[src/rtl/key_event_classifier.sv]
// Classifies each debounced press/release sequence as a short, long or double press.
// Latency: every output is registered and changes in the cycle after the deciding edge.
// No backpressure: the one-cycle pulses are fire-and-forget; busy shows when a sequence is open.
module key_event_classifier #(
  parameter int LONG_CYCLES = 50_000_000,
  parameter int GAP_CYCLES  = 12_500_000,
  parameter int CNT_W       = $clog2((LONG_CYCLES > GAP_CYCLES) ? LONG_CYCLES : GAP_CYCLES)
) (
  input  logic clk,
  input  logic rst,
  input  logic key_db,
  output logic short_pulse,
  output logic long_pulse,
  output logic double_pulse,
  output logic busy
);

  typedef enum logic [2:0] {
    IDLE      = 3'd0,
    PRESS1    = 3'd1,
    LONG_HOLD = 3'd2,
    WAIT_GAP  = 3'd3,
    PRESS2    = 3'd4
  } state_t;

  // Terminal counts: each timed state leaves at these values, so cnt never wraps.
  localparam logic [CNT_W-1:0] LONG_TC = CNT_W'(LONG_CYCLES - 1);
  localparam logic [CNT_W-1:0] GAP_TC  = CNT_W'(GAP_CYCLES - 1);
  localparam logic [CNT_W-1:0] CNT_ONE = CNT_W'(1);

  state_t           state;
  state_t           state_next;
  logic [CNT_W-1:0] cnt;
  logic [CNT_W-1:0] cnt_next;
  logic             key_q;
  logic             press_edge;
  logic             short_d;
  logic             long_d;
  logic             double_d;
  logic             busy_d;

  // key_q resets to 0 so a key held down through reset is not taken as a new press.
  assign press_edge = key_q & ~key_db;

  // State, timer and key history registers.
  always_ff @(posedge clk or posedge rst) begin
    if (rst) begin
      state <= IDLE;
      cnt   <= '0;
      key_q <= 1'b0;
    end else begin
      state <= state_next;
      cnt   <= cnt_next;
      key_q <= key_db;
    end
  end

  // Next-state and timer logic; release/press always win over the terminal count.
  always_comb begin
    state_next = state;
    cnt_next   = cnt;
    case (state)
      IDLE: begin
        if (press_edge) state_next = PRESS1;
      end
      PRESS1: begin
        if (key_db)               state_next = WAIT_GAP;
        else if (cnt == LONG_TC)  state_next = LONG_HOLD;
        else                      cnt_next   = cnt + CNT_ONE;
      end
      LONG_HOLD: begin
        if (key_db) state_next = IDLE;
      end
      WAIT_GAP: begin
        if (!key_db)              state_next = PRESS2;
        else if (cnt == GAP_TC)   state_next = IDLE;
        else                      cnt_next   = cnt + CNT_ONE;
      end
      PRESS2: begin
        if (key_db) state_next = IDLE;
      end
      default: state_next = IDLE;
    endcase
    // Timer restarts from zero on every state entry.
    if (state_next != state) cnt_next = '0;
  end

  // Output decode: pulses mark the transition that classifies the sequence.
  always_comb begin
    long_d   = (state == PRESS1)   && !key_db && (cnt == LONG_TC);
    double_d = (state == WAIT_GAP) && !key_db;
    short_d  = (state == WAIT_GAP) &&  key_db && (cnt == GAP_TC);
    busy_d   = (state_next != IDLE);
  end

  // Output registers so the application sees glitch-free, edge-aligned pulses.
  always_ff @(posedge clk or posedge rst) begin
    if (rst) begin
      short_pulse  <= 1'b0;
      long_pulse   <= 1'b0;
      double_pulse <= 1'b0;
      busy         <= 1'b0;
    end else begin
      short_pulse  <= short_d;
      long_pulse   <= long_d;
      double_pulse <= double_d;
      busy         <= busy_d;
    end
  end

endmodule

[config.mk]
export PLATFORM = asap7
export DESIGN_NAME = key_event_classifier
export DESIGN_NICKNAME = d
export VERILOG_FILES = /design/src/rtl/key_event_classifier.sv
export SDC_FILE = /design/constraint.sdc
export NUM_CORES = 1
export LEC_CHECK = 0
export BUFFER_PORTS_ARGS = -buffer_cell BUFx2_ASAP7_75t_R
export CAP_MARGIN = 20
export CORE_UTILIZATION = 60
export CORNER = TC
export CTS_CLUSTER_SIZE = 14
export DETAILED_ROUTE_END_ITERATION = 8
export PLACE_DENSITY = 0.8
export SETUP_SLACK_MARGIN = 30.0
export SYNTH_ARGS = -nofsm -noshare
export SYNTH_HDL_FRONTEND = slang
export SYNTH_SLANG_ARGS = --single-unit
[constraint.sdc]
# times in ps, capacitances in fF
create_clock -name clk -period 500 [get_ports clk]
set_clock_uncertainty 5 [all_clocks]
set_input_delay 150 -clock clk [delete_from_list [all_inputs] [get_ports clk]]
set_output_delay 150 -clock clk [all_outputs]
set_load 10 [all_outputs]
==> flow_summary.toml, run 1 <==
[outcome]
status = "completed"

[sta]
grt_setup_unrepaired = "no"
worst_pin_slew_ps = 103.5
fin_setup_tns_ps = 0
setup_viol = 0
hold_violations = 0
max-slew-margin-rel = 0.6766
slew_violations = 0
worst_slack_ps = 93.25
final.period_utilization = 0.8135
max_freq_mhz = 2459
layout_min_cycle_time_ps = 406.8

[floorplan]
core_um2 = 46.29
die_y_um = 8.887
die_area_um2 = 78.98
pin_count = 7
start_util = 0.6148
die_w_um = 8.887
rows = 25

[pwr]
p_clk_frac = 0.262
power_density_nw_per_um2 = 6357
switching_power_uw = 88.47
peakVddDrop_uv = 2209
pwr-share-seq = 0.348
p_sw_frac = 0.4344
p_leak_uw = 0.02180
combPwrFrac = 0.390
p_int_uw = 115.1

[finish]
multiInputGateArea_um2 = 13.94
n_antenna_cell = 0
syn2layout_area_growth_pct = 12.55
layout.nets = 236
regArea_um2 = 12.89
fillerInstances = 262
drive_above_1_share = 0.2607

[detailed_routing]
drc = 0
avgRoutedWirePerCell_um = 1.528
drtIter0Drc = 39
avgViaCountPerCell = 6.528
num_vias = 1854
routed_wirelength_um = 434
drt-pass1-iter-count = 2
antenna_left = 0

[run]
maxCapViolations = 0

[cts]
cts_setup_buffers = 0
clk_path_buf_depth = 2
root_buffer = "BUFx2"
cts_hold_buf = 0
tritoncts = "built"
clk_latency_ps = 52
numCtsBuffers = 5
clock_sink_count = 34
postCtsResizedCells = 0
clk_pin_slew_ps = 33
htree_levels = 2

[hold_path]
worstHoldPathType = "reg -> reg"

[worst_setup_path]
path_class = "reg -> reg"
path_common_cell = "OR5x2"
critPathCaptureType = "flip-flop"
crit_required_ps = 530
cpPeakStageDelay_ps = 79
arrival_ps = 437
crit_fanout = 7
startpoint_type = "flip-flop"
crit_slowest_cell = "DFFASRHQNx1"
worstPathCellList = "OR5x2 > OR4x2 > OR5x2 > OR4x1 > XOR2x2 > AND2x4"

[logic_synthesis]
ys_seq_area_frac = 0.4529
synth_top_cell_area_share = 0.4529
async_flop_share = 1.000
yosys_warnings = 1
synthTopCellsByArea = "DFFASRHQNx1, OR3x1, XOR2x2, AND3x1, AND2x2"
synth_top_area_cell = "DFFASRHQNx1"
synth.most_common_cell = "DFFASRHQNx1"
syn-instance-count = 195
syn_area_um2 = 28.46
synth_cell_types = 29
postSynthAreaPerCell_um2 = 0.1459
ys.flop_type = "DFFASRHQNx1"
synthTopCellsByCount = "DFFASRHQNx1, OR3x1, INVx1"
ys_seq_elements = 34

[placed_design]
place_congestion = 0.5563
dp_slack_ps = 86.12
place_hpwl_um = 307.9
place.port_buffers = 6

[global_route]
grt_overflow = 0
grt_max_degree = 35
grt_first_pass_wirelength_um = 747
grt_pass1_vias = 1689
gr-usage-all-layers = 0.07441
## state kept, by name, summed over array words and instances (netlist names)
signal / flops
busy: 1
cnt: 26
double_pulse: 1
key_q: 1
long_pulse: 1
short_pulse: 1
state: 3
## per-stage QoR
stage          power, uW    util  instances  area [um^2]  hold slack [ps]
2_1_floorplan      145.6       -        228        29.90            68.63
3_3_place_gp       152.0  0.6743        276        31.22            72.44
3_5_place_dp       152.0  0.6743        276        31.22            73.84
4_1_cts            204.3  0.6920        284        32.03            71.99
5_1_grt            210.8  0.6920        284        32.03            75.23
6_report           203.6  0.6920        284        32.03            71.79
## logic make-up after synthesis
logic type | synth area share
AO/OA/AOI/OAI | 0.07582
XOR/XNOR | 0.08555
buffers and inverters | 0.05584
flip-flops | 0.4529
other | 0.001537
AND/OR/NAND/NOR | 0.3284
## placed cells by master (no fill, tap or decap), types with 2 or more instances in the layout
cell / n
DFFASRHQNx1: 34
TIEHIx1: 34
OR3x1: 21
INVx1: 19
AND3x1: 16
AND2x2: 14
BUFx2: 12
XOR2x2: 10
OR4x1: 9
AND4x1: 8
OAI21x1: 8
NOR2x1: 7
OR2x2: 5
AND5x1: 5
NAND2x1: 5
OR5x2: 3
OA211x2: 3
XNOR2x2: 3
OR4x2: 2
OA21x2: 2
XNOR2x1: 2
AND2x4: 2
BUFx3: 2
## worst max-delay path, delay by kind of cell, from the launching register on
kind	cells	cell delay (ps)
AND/OR/NAND/NOR	5	267
XOR/XNOR	1	36
flip-flops	1	79
## path summary, 6_finish.rpt
kind	endpoint	startpoint	slack, ps	cells past startpoint
setup / recovery	cnt[20]	cnt[2]	93	6
hold reg to reg	cnt[5]	cnt[5]	72	2
setup reg to reg	cnt[20]	cnt[2]	93	6
min in group asynchronous	cnt[19]	rst	124	3
hold / removal	cnt[5]	cnt[5]	72	2
max in group asynchronous	cnt[3]	rst	336	3
## final cells by class
cell class | instances | area share
multi-input combinational | 131 | 0.4351
sequential | 34 | 0.4024
tie | 34 | 0.04643
tap | 50 | 0.04552
inverter | 19 | 0.02594
clock buffer | 8 | 0.02549
timing repair buffer | 8 | 0.01912
## layer usage
metal | wire length, um | track usage
M7 | 0 | 0
M6 | 0 | 0
M5 | 9 | 0.02104
M4 | 36 | 0.02326
M3 | 224 | 0.1514
M2 | 164 | 0.1676
## power by group through the flow
stage	logic [uW]	registers [uW]	clock network, uW
final	79.4	70.8	53.4
after global routing	84.0	71.4	55.5
after CTS	79.9	70.6	53.7
after detailed placement	79.6	72.4	0
after global placement	79.5	72.6	0
after floorplan	81.4	64.2	0
Note: power is estimated with default switching activity, not from simulation.
==> run 2, diff against run 1 <==
==> constraint.sdc (replaced) <==
# times in ps, capacitances in fF
create_clock -name clk -period 384 [get_ports clk]
set_clock_uncertainty 5 [all_clocks]
set_input_delay 115.2 -clock clk [delete_from_list [all_inputs] [get_ports clk]]
set_output_delay 115.2 -clock clk [all_outputs]
set_load 10 [all_outputs]
==> run 2 against run 1 <==
Die area is the same. Worst hold slack worse by 5.3 ps. Clock power rose by 29%. Sequential cell count stayed put. Non-clock buffer count is 28 higher. Maximum frequency is 15% higher. Setup slack worse by 63 ps.
==> flow_summary.toml, run 2 (synthesis results as in run 1) <==
[cts]
clk_path_buf_depth = 2
cts_hold_buf = 0
root_buffer = "BUFx2"
numCtsBuffers = 5
tritoncts = "built"
clk_pin_slew_ps = 32
htree_levels = 2
clk_latency_ps = 52
clock_sink_count = 34

[worst_setup_path]
ff2ff_setup_slack_ps = 30
path_class = "reg -> reg"
crit_start = "cnt[4]"
crit_required_ps = 413
worstPathCellList = "OR5x2 > OR4x2 > OR5x2 > OR4x1 > XOR2x2 > AND2x4"
timing.rr.end = "cnt[20]"
r2r-start = "cnt[4]"
path_common_cell = "OR5x2"
cpPeakStageDelay_ps = 66
arrival_ps = 383
crit_buf_inv = 0
crit_fanout = 5
crit_slowest_cell = "DFFASRHQNx1"
startpoint_type = "flip-flop"
rr_worst_depth = 6
path_delay_family = "simple AND/OR/NAND/NOR gates"
critPathCaptureType = "flip-flop"

[finish]
layout.nets = 264
n_antenna_cell = 0
largest-register = "cnt"
largest_register_ffs = 26
drive_above_1_share = 0.3473
reg_top3 = "cnt x26, state x3"
final_util = 0.7509
final_cell_mix = "DFFASRHQNx1, TIEHIx1, BUFx3"
fillerInstances = 249
syn2layout_area_growth_pct = 22.13

[global_route]
grt_pass1_vias = 1856
grt_first_pass_wirelength_um = 796
gr-usage-all-layers = 0.07979
grt_max_degree = 35
grt_overflow = 0

[sta]
worst_hold_slack_ps = 66.46
slew_violations = 0
max-slew-margin-rel = 0.6913
max_freq_mhz = 2826
hold_violations = 0
setup_viol = 0
layout_min_cycle_time_ps = 353.8
fin_setup_tns_ps = 0
grt_setup_unrepaired = "yes"
final.period_utilization = 0.9214
worst_pin_slew_ps = 98.79

[placed_design]
place_congestion = 0.5188
place.port_buffers = 6
place_hpwl_um = 341.5

[detailed_routing]
num_vias = 2029
avgViaCountPerCell = 6.503
drc = 0
avgRoutedWirePerCell_um = 1.583
m4_length_um = 46
m3WireLength_um = 270
routed_wirelength_um = 494
drtIter0Drc = 18
antenna_left = 0
wl_m2_um = 168
drt-pass1-iter-count = 2

[floorplan]
core_um2 = 46.29
die_area_um2 = 78.98
rows = 25
pin_count = 7
die_w_um = 8.887
start_util = 0.6148
die_y_um = 8.887

[hold_path]
hold_path_end = "cnt[16]"
min_from = "cnt[15]"
hold-path-cell-count = 2
worstHoldPathType = "reg -> reg"

[outcome]
status = "completed"

[pwr]
combPwrFrac = 0.505
p_clk_frac = 0.228
switching_power_uw = 126.3
power_density_nw_per_um2 = 8714
peakVddDrop_uv = 2214
pwr-share-seq = 0.267
p_int_uw = 176.5
p_sw_frac = 0.4171
p_leak_uw = 0.02704

[run]
maxCapViolations = 0
[run 2: cell count changes in the layout (fill, tap and decap cells not counted), sizes merged]
cell  previous run  this run
BUF             16        44
[run 2: cell type report]
class	count	area [um^2]	area share
Multi-Input combinational cell	131	14.13	0.4065
Sequential cell	34	12.89	0.3708
Timing Repair Buffer	36	3.149	0.09060
Tie cell	34	1.487	0.04279
Tap cell	50	1.458	0.04195
Inverter	19	0.8311	0.02391
Clock buffer	8	0.8165	0.02349
[run 2: how the worst max path moves through the flow]
stage	to	cells past startpoint	slack, ps
finish	cnt[20]	6	30
global route	cnt[20]	6	26
CTS	cnt[8]	8	33
detailed placement	cnt[9]	8	20
global placement	cnt[13]	8	25
floorplan	cnt[20]	6	7
[run 2: through the flow]
| stage | cells | power [uW] | area [um^2] | worst slack, ps |
|---|---|---|---|---|
| 6_report | 312 | 302.9 | 34.76 | 30.20 |
| 5_1_grt | 312 | 312.3 | 34.76 | 25.70 |
| 4_1_cts | 307 | 297.1 | 34.25 | 33.04 |
| 3_5_place_dp | 294 | 212.9 | 32.79 | 20.29 |
| 3_3_place_gp | 294 | 212.3 | 32.79 | 24.84 |
| 2_1_floorplan | 228 | 189.5 | 29.90 | 7.111 |
[run 2: metal layers]
| layer | share of wire | GRT usage | up-vias |
|---|---|---|---|
| M7 | 0 | 0 | - |
| M1 | - | - | 773 |
| M2 | 0.34 | 0.1611 | 1123 |
| M5 | 0.016 | 0.02270 | 0 |
| M3 | 0.55 | 0.1804 | 122 |
| M4 | 0.093 | 0.02114 | 11 |
| M6 | 0 | 0 | 0 |
[run 2: power by group through the flow]
| stage | Sequential (uW) | Combinational [uW] | Clock, uW |
|---|---|---|---|
| 2_1_floorplan | 83.5 | 106 | 0 |
| 3_3_place_gp | 83.2 | 129 | 0 |
| 3_5_place_dp | 83.3 | 130 | 0 |
| 4_1_cts | 81.0 | 146 | 70.0 |
| 5_1_grt | 81.2 | 158 | 72.7 |
| 6_report | 80.9 | 153 | 69.1 |
[run 2: worst min-delay path, cell delays in order, from the launching register on]
cell and delay [ps]:
DFFASRHQNx1 68, OAI21x1 11, AND3x1 15
[run 2: what timing repair did]
item / in CTS / in global routing
pin swaps: 1 / 4
setup endpoints to repair: 5 / 20
setup buffers: 3 / 4
gates resized for setup: 3 / 3
cloned: 2 / 1
==> run 3, diff against run 2 <==
--- a/config.mk
+++ b/config.mk
@@ -5,13 +5,14 @@
 export SDC_FILE = /design/constraint.sdc
 export NUM_CORES = 1
 export LEC_CHECK = 0
+export ABC_AREA = 1
 export BUFFER_PORTS_ARGS = -buffer_cell BUFx2_ASAP7_75t_R
 export CAP_MARGIN = 20
 export CORE_UTILIZATION = 60
 export CORNER = TC
 export CTS_CLUSTER_SIZE = 14
 export DETAILED_ROUTE_END_ITERATION = 8
-export PLACE_DENSITY = 0.8
+export PLACE_DENSITY = 0.79
 export SETUP_SLACK_MARGIN = 30.0
 export SYNTH_ARGS = -nofsm -noshare
 export SYNTH_HDL_FRONTEND = slang
==> run 3 against run 2 <==
Global-route usage is 0.61 points lower. Design area is 14% higher. Count of clock-buffer cells in the layout is 1 lower. Worst hold slack worse by 7.0 ps. Synthesized area is 23% higher. Cell count is 14% higher. Register-to-register slack better by 13 ps. Setup slack better by 13 ps. Non-clock buffer count is 19 lower.
==> flow_summary.toml, run 3 <==
[worst_setup_path]
cpPeakStageDelay_ps = 89
path_class = "reg -> reg"
worstPathCellList = "INVx4 > NOR2x1 > NAND2x1 > NOR2x2 > NAND2x2 > NOR2x2 > AOI21x1 > NAND2x1 > AOI21x1 > NAND2x2 > BUFx6f > NOR2x2"
startpoint_type = "flip-flop"
arrival_ps = 370
crit_slowest_cell = "DFFASRHQNx1"
path_common_cell = "NOR2x2"
critPathCaptureType = "flip-flop"
crit_start = "cnt[16]"
r2r-start = "cnt[16]"
crit_fanout = 10
crit_required_ps = 413

[placed_design]
place_congestion = 0.5361
place_hpwl_um = 393.4
place.port_buffers = 6

[sta]
worst_hold_slack_ps = 59.50
setup_viol = 0
fin_setup_tns_ps = 0
slew_violations = 0
max-slew-margin-rel = 0.6849
hold_violations = 0
layout_min_cycle_time_ps = 340.4
max_freq_mhz = 2938
worst_pin_slew_ps = 100.8
final.period_utilization = 0.8865
grt_setup_unrepaired = "no"

[logic_synthesis]
synthTopCellsByArea = "DFFASRHQNx1, NOR2x2, NOR2x1, NAND2x1, XOR2x2"
postSynthAreaPerCell_um2 = 0.1422
async_flop_share = 1.000
syn_area_um2 = 34.99
ys.flop_type = "DFFASRHQNx1"
ys_seq_elements = 34
synth_top_cell_area_share = 0.3683
synthTopCellsByCount = "DFFASRHQNx1, INVx1, NOR2x1"
yosys_warnings = 1
ys_seq_area_frac = 0.3683
synth_top_area_cell = "DFFASRHQNx1"
synth_cell_types = 30
syn-instance-count = 246

[pwr]
combPwrFrac = 0.562
p_leak_uw = 0.02804
pwr-share-seq = 0.241
p_clk_frac = 0.197
p_sw_frac = 0.5278
switching_power_uw = 187.9
power_density_nw_per_um2 = 8959
p_int_uw = 168.1
peakVddDrop_uv = 5917

[floorplan]
die_w_um = 9.636
pin_count = 7
die_y_um = 9.636
core_um2 = 55.11
rows = 27
die_area_um2 = 92.85
start_util = 0.6349

[global_route]
gr-usage-all-layers = 0.07369
grt_overflow = 0
grt_max_degree = 35
grt_pass1_vias = 1904
grt_first_pass_wirelength_um = 842

[finish]
final_util = 0.7212
largest-register = "cnt"
largest_register_ffs = 26
n_antenna_cell = 0
regArea_um2 = 12.89
multiInputGateArea_um2 = 19.62
fillerInstances = 306
layout.nets = 303
syn2layout_area_growth_pct = 13.58
reg_top3 = "cnt x26, state x3"
drive_above_1_share = 0.3023
final_cell_mix = "INVx1, DFFASRHQNx1, TIEHIx1"

[detailed_routing]
drt-pass1-iter-count = 2
avgRoutedWirePerCell_um = 1.392
wl_m2_um = 200
drc = 0
m3WireLength_um = 243
antenna_left = 0
avgViaCountPerCell = 5.741
num_vias = 2038
drtIter0Drc = 13
m4_length_um = 38
routed_wirelength_um = 494

[cts]
htree_levels = 2
postCtsResizedCells = 0
clock_sink_count = 34
tritoncts = "built"
root_buffer = "BUFx2"
clk_pin_slew_ps = 33
clk_path_buf_depth = 2
numCtsBuffers = 5
clk_latency_ps = 53

[outcome]
status = "completed"

[run]
maxCapViolations = 0

[hold_path]
min_from = "key_db"
worstHoldPathType = "in -> reg"
## run 3: cells by family after synthesis
logic type,synth area share
flops,0.3683
other cells,0.001250
compound gates,0.05083
simple gates,0.4413
buf+inv,0.06958
xor+xnor,0.06875
## run 3: timing repair
| item | 4_1_cts | 5_1_grt |
|---|---|---|
| setup buffers | 0 | 6 |
| hold buffers | 0 | 0 |
| endpoints found under the setup margin | 0 | 22 |
## run 3: final timing paths
| check | endpoint | slack, ps | depth (start not counted) |
|---|---|---|---|
| worst min-delay path | key_q | 60 | 1 |
| worst min register to register | state[1] | 63 | 1 |
| max in group asynchronous | cnt[9] | 254 | 3 |
| worst max register to register | cnt[13] | 44 | 12 |
| worst max-delay path | cnt[13] | 44 | 12 |
| min in group asynchronous | cnt[1] | 86 | 3 |
## run 3: area by class of cell
class                      count  area share
multi-input combinational    170      0.4938
sequential                    34      0.3243
inverter                      38     0.04439
timing repair buffer          17     0.03962
tap                           54     0.03962
tie                           34     0.03742
clock buffer                   7     0.01871
clock inverter                 1    0.002201
## run 3: worst max-delay path: cells and delay by family (launching register included)
kind	cells	cell delay [ps]
AND/OR/NAND/NOR	8	122
AO/OA/AOI/OAI	2	49
buffers and inverters	2	50
flip-flops	1	89
## run 3: power by group through the flow
stage | Combinational (uW) | Clock, uW | Sequential [uW]
after floorplan | 193 | 0 | 87.4
after global placement | 200 | 0 | 88.3
after detailed placement | 202 | 0 | 88.3
after CTS | 202 | 71.1 | 85.9
after global routing | 209 | 74.2 | 86.6
final | 200 | 70.1 | 85.9
## run 3: routing by layer
layer | vias up | GRT usage | part of all wire
M7 | - | 0 | 0
M6 | 0 | 0 | 0
M4 | 11 | 0.01903 | 0.077
M3 | 72 | 0.1453 | 0.49
M1 | 831 | - | -
M2 | 1124 | 0.1756 | 0.40
M5 | 0 | 0.01987 | 0.022
## run 3: per-stage QoR
stage	instances	setup WS, ps	total power, uW	instance area (um^2)
2_1_floorplan	279	32.70	280.7	36.44
3_3_place_gp	341	18.91	288.8	38.33
3_5_place_dp	341	12.23	290.2	38.33
4_1_cts	349	39.93	358.7	39.16
5_1_grt	355	28.76	370.2	39.75
6_report	355	43.58	356.1	39.75
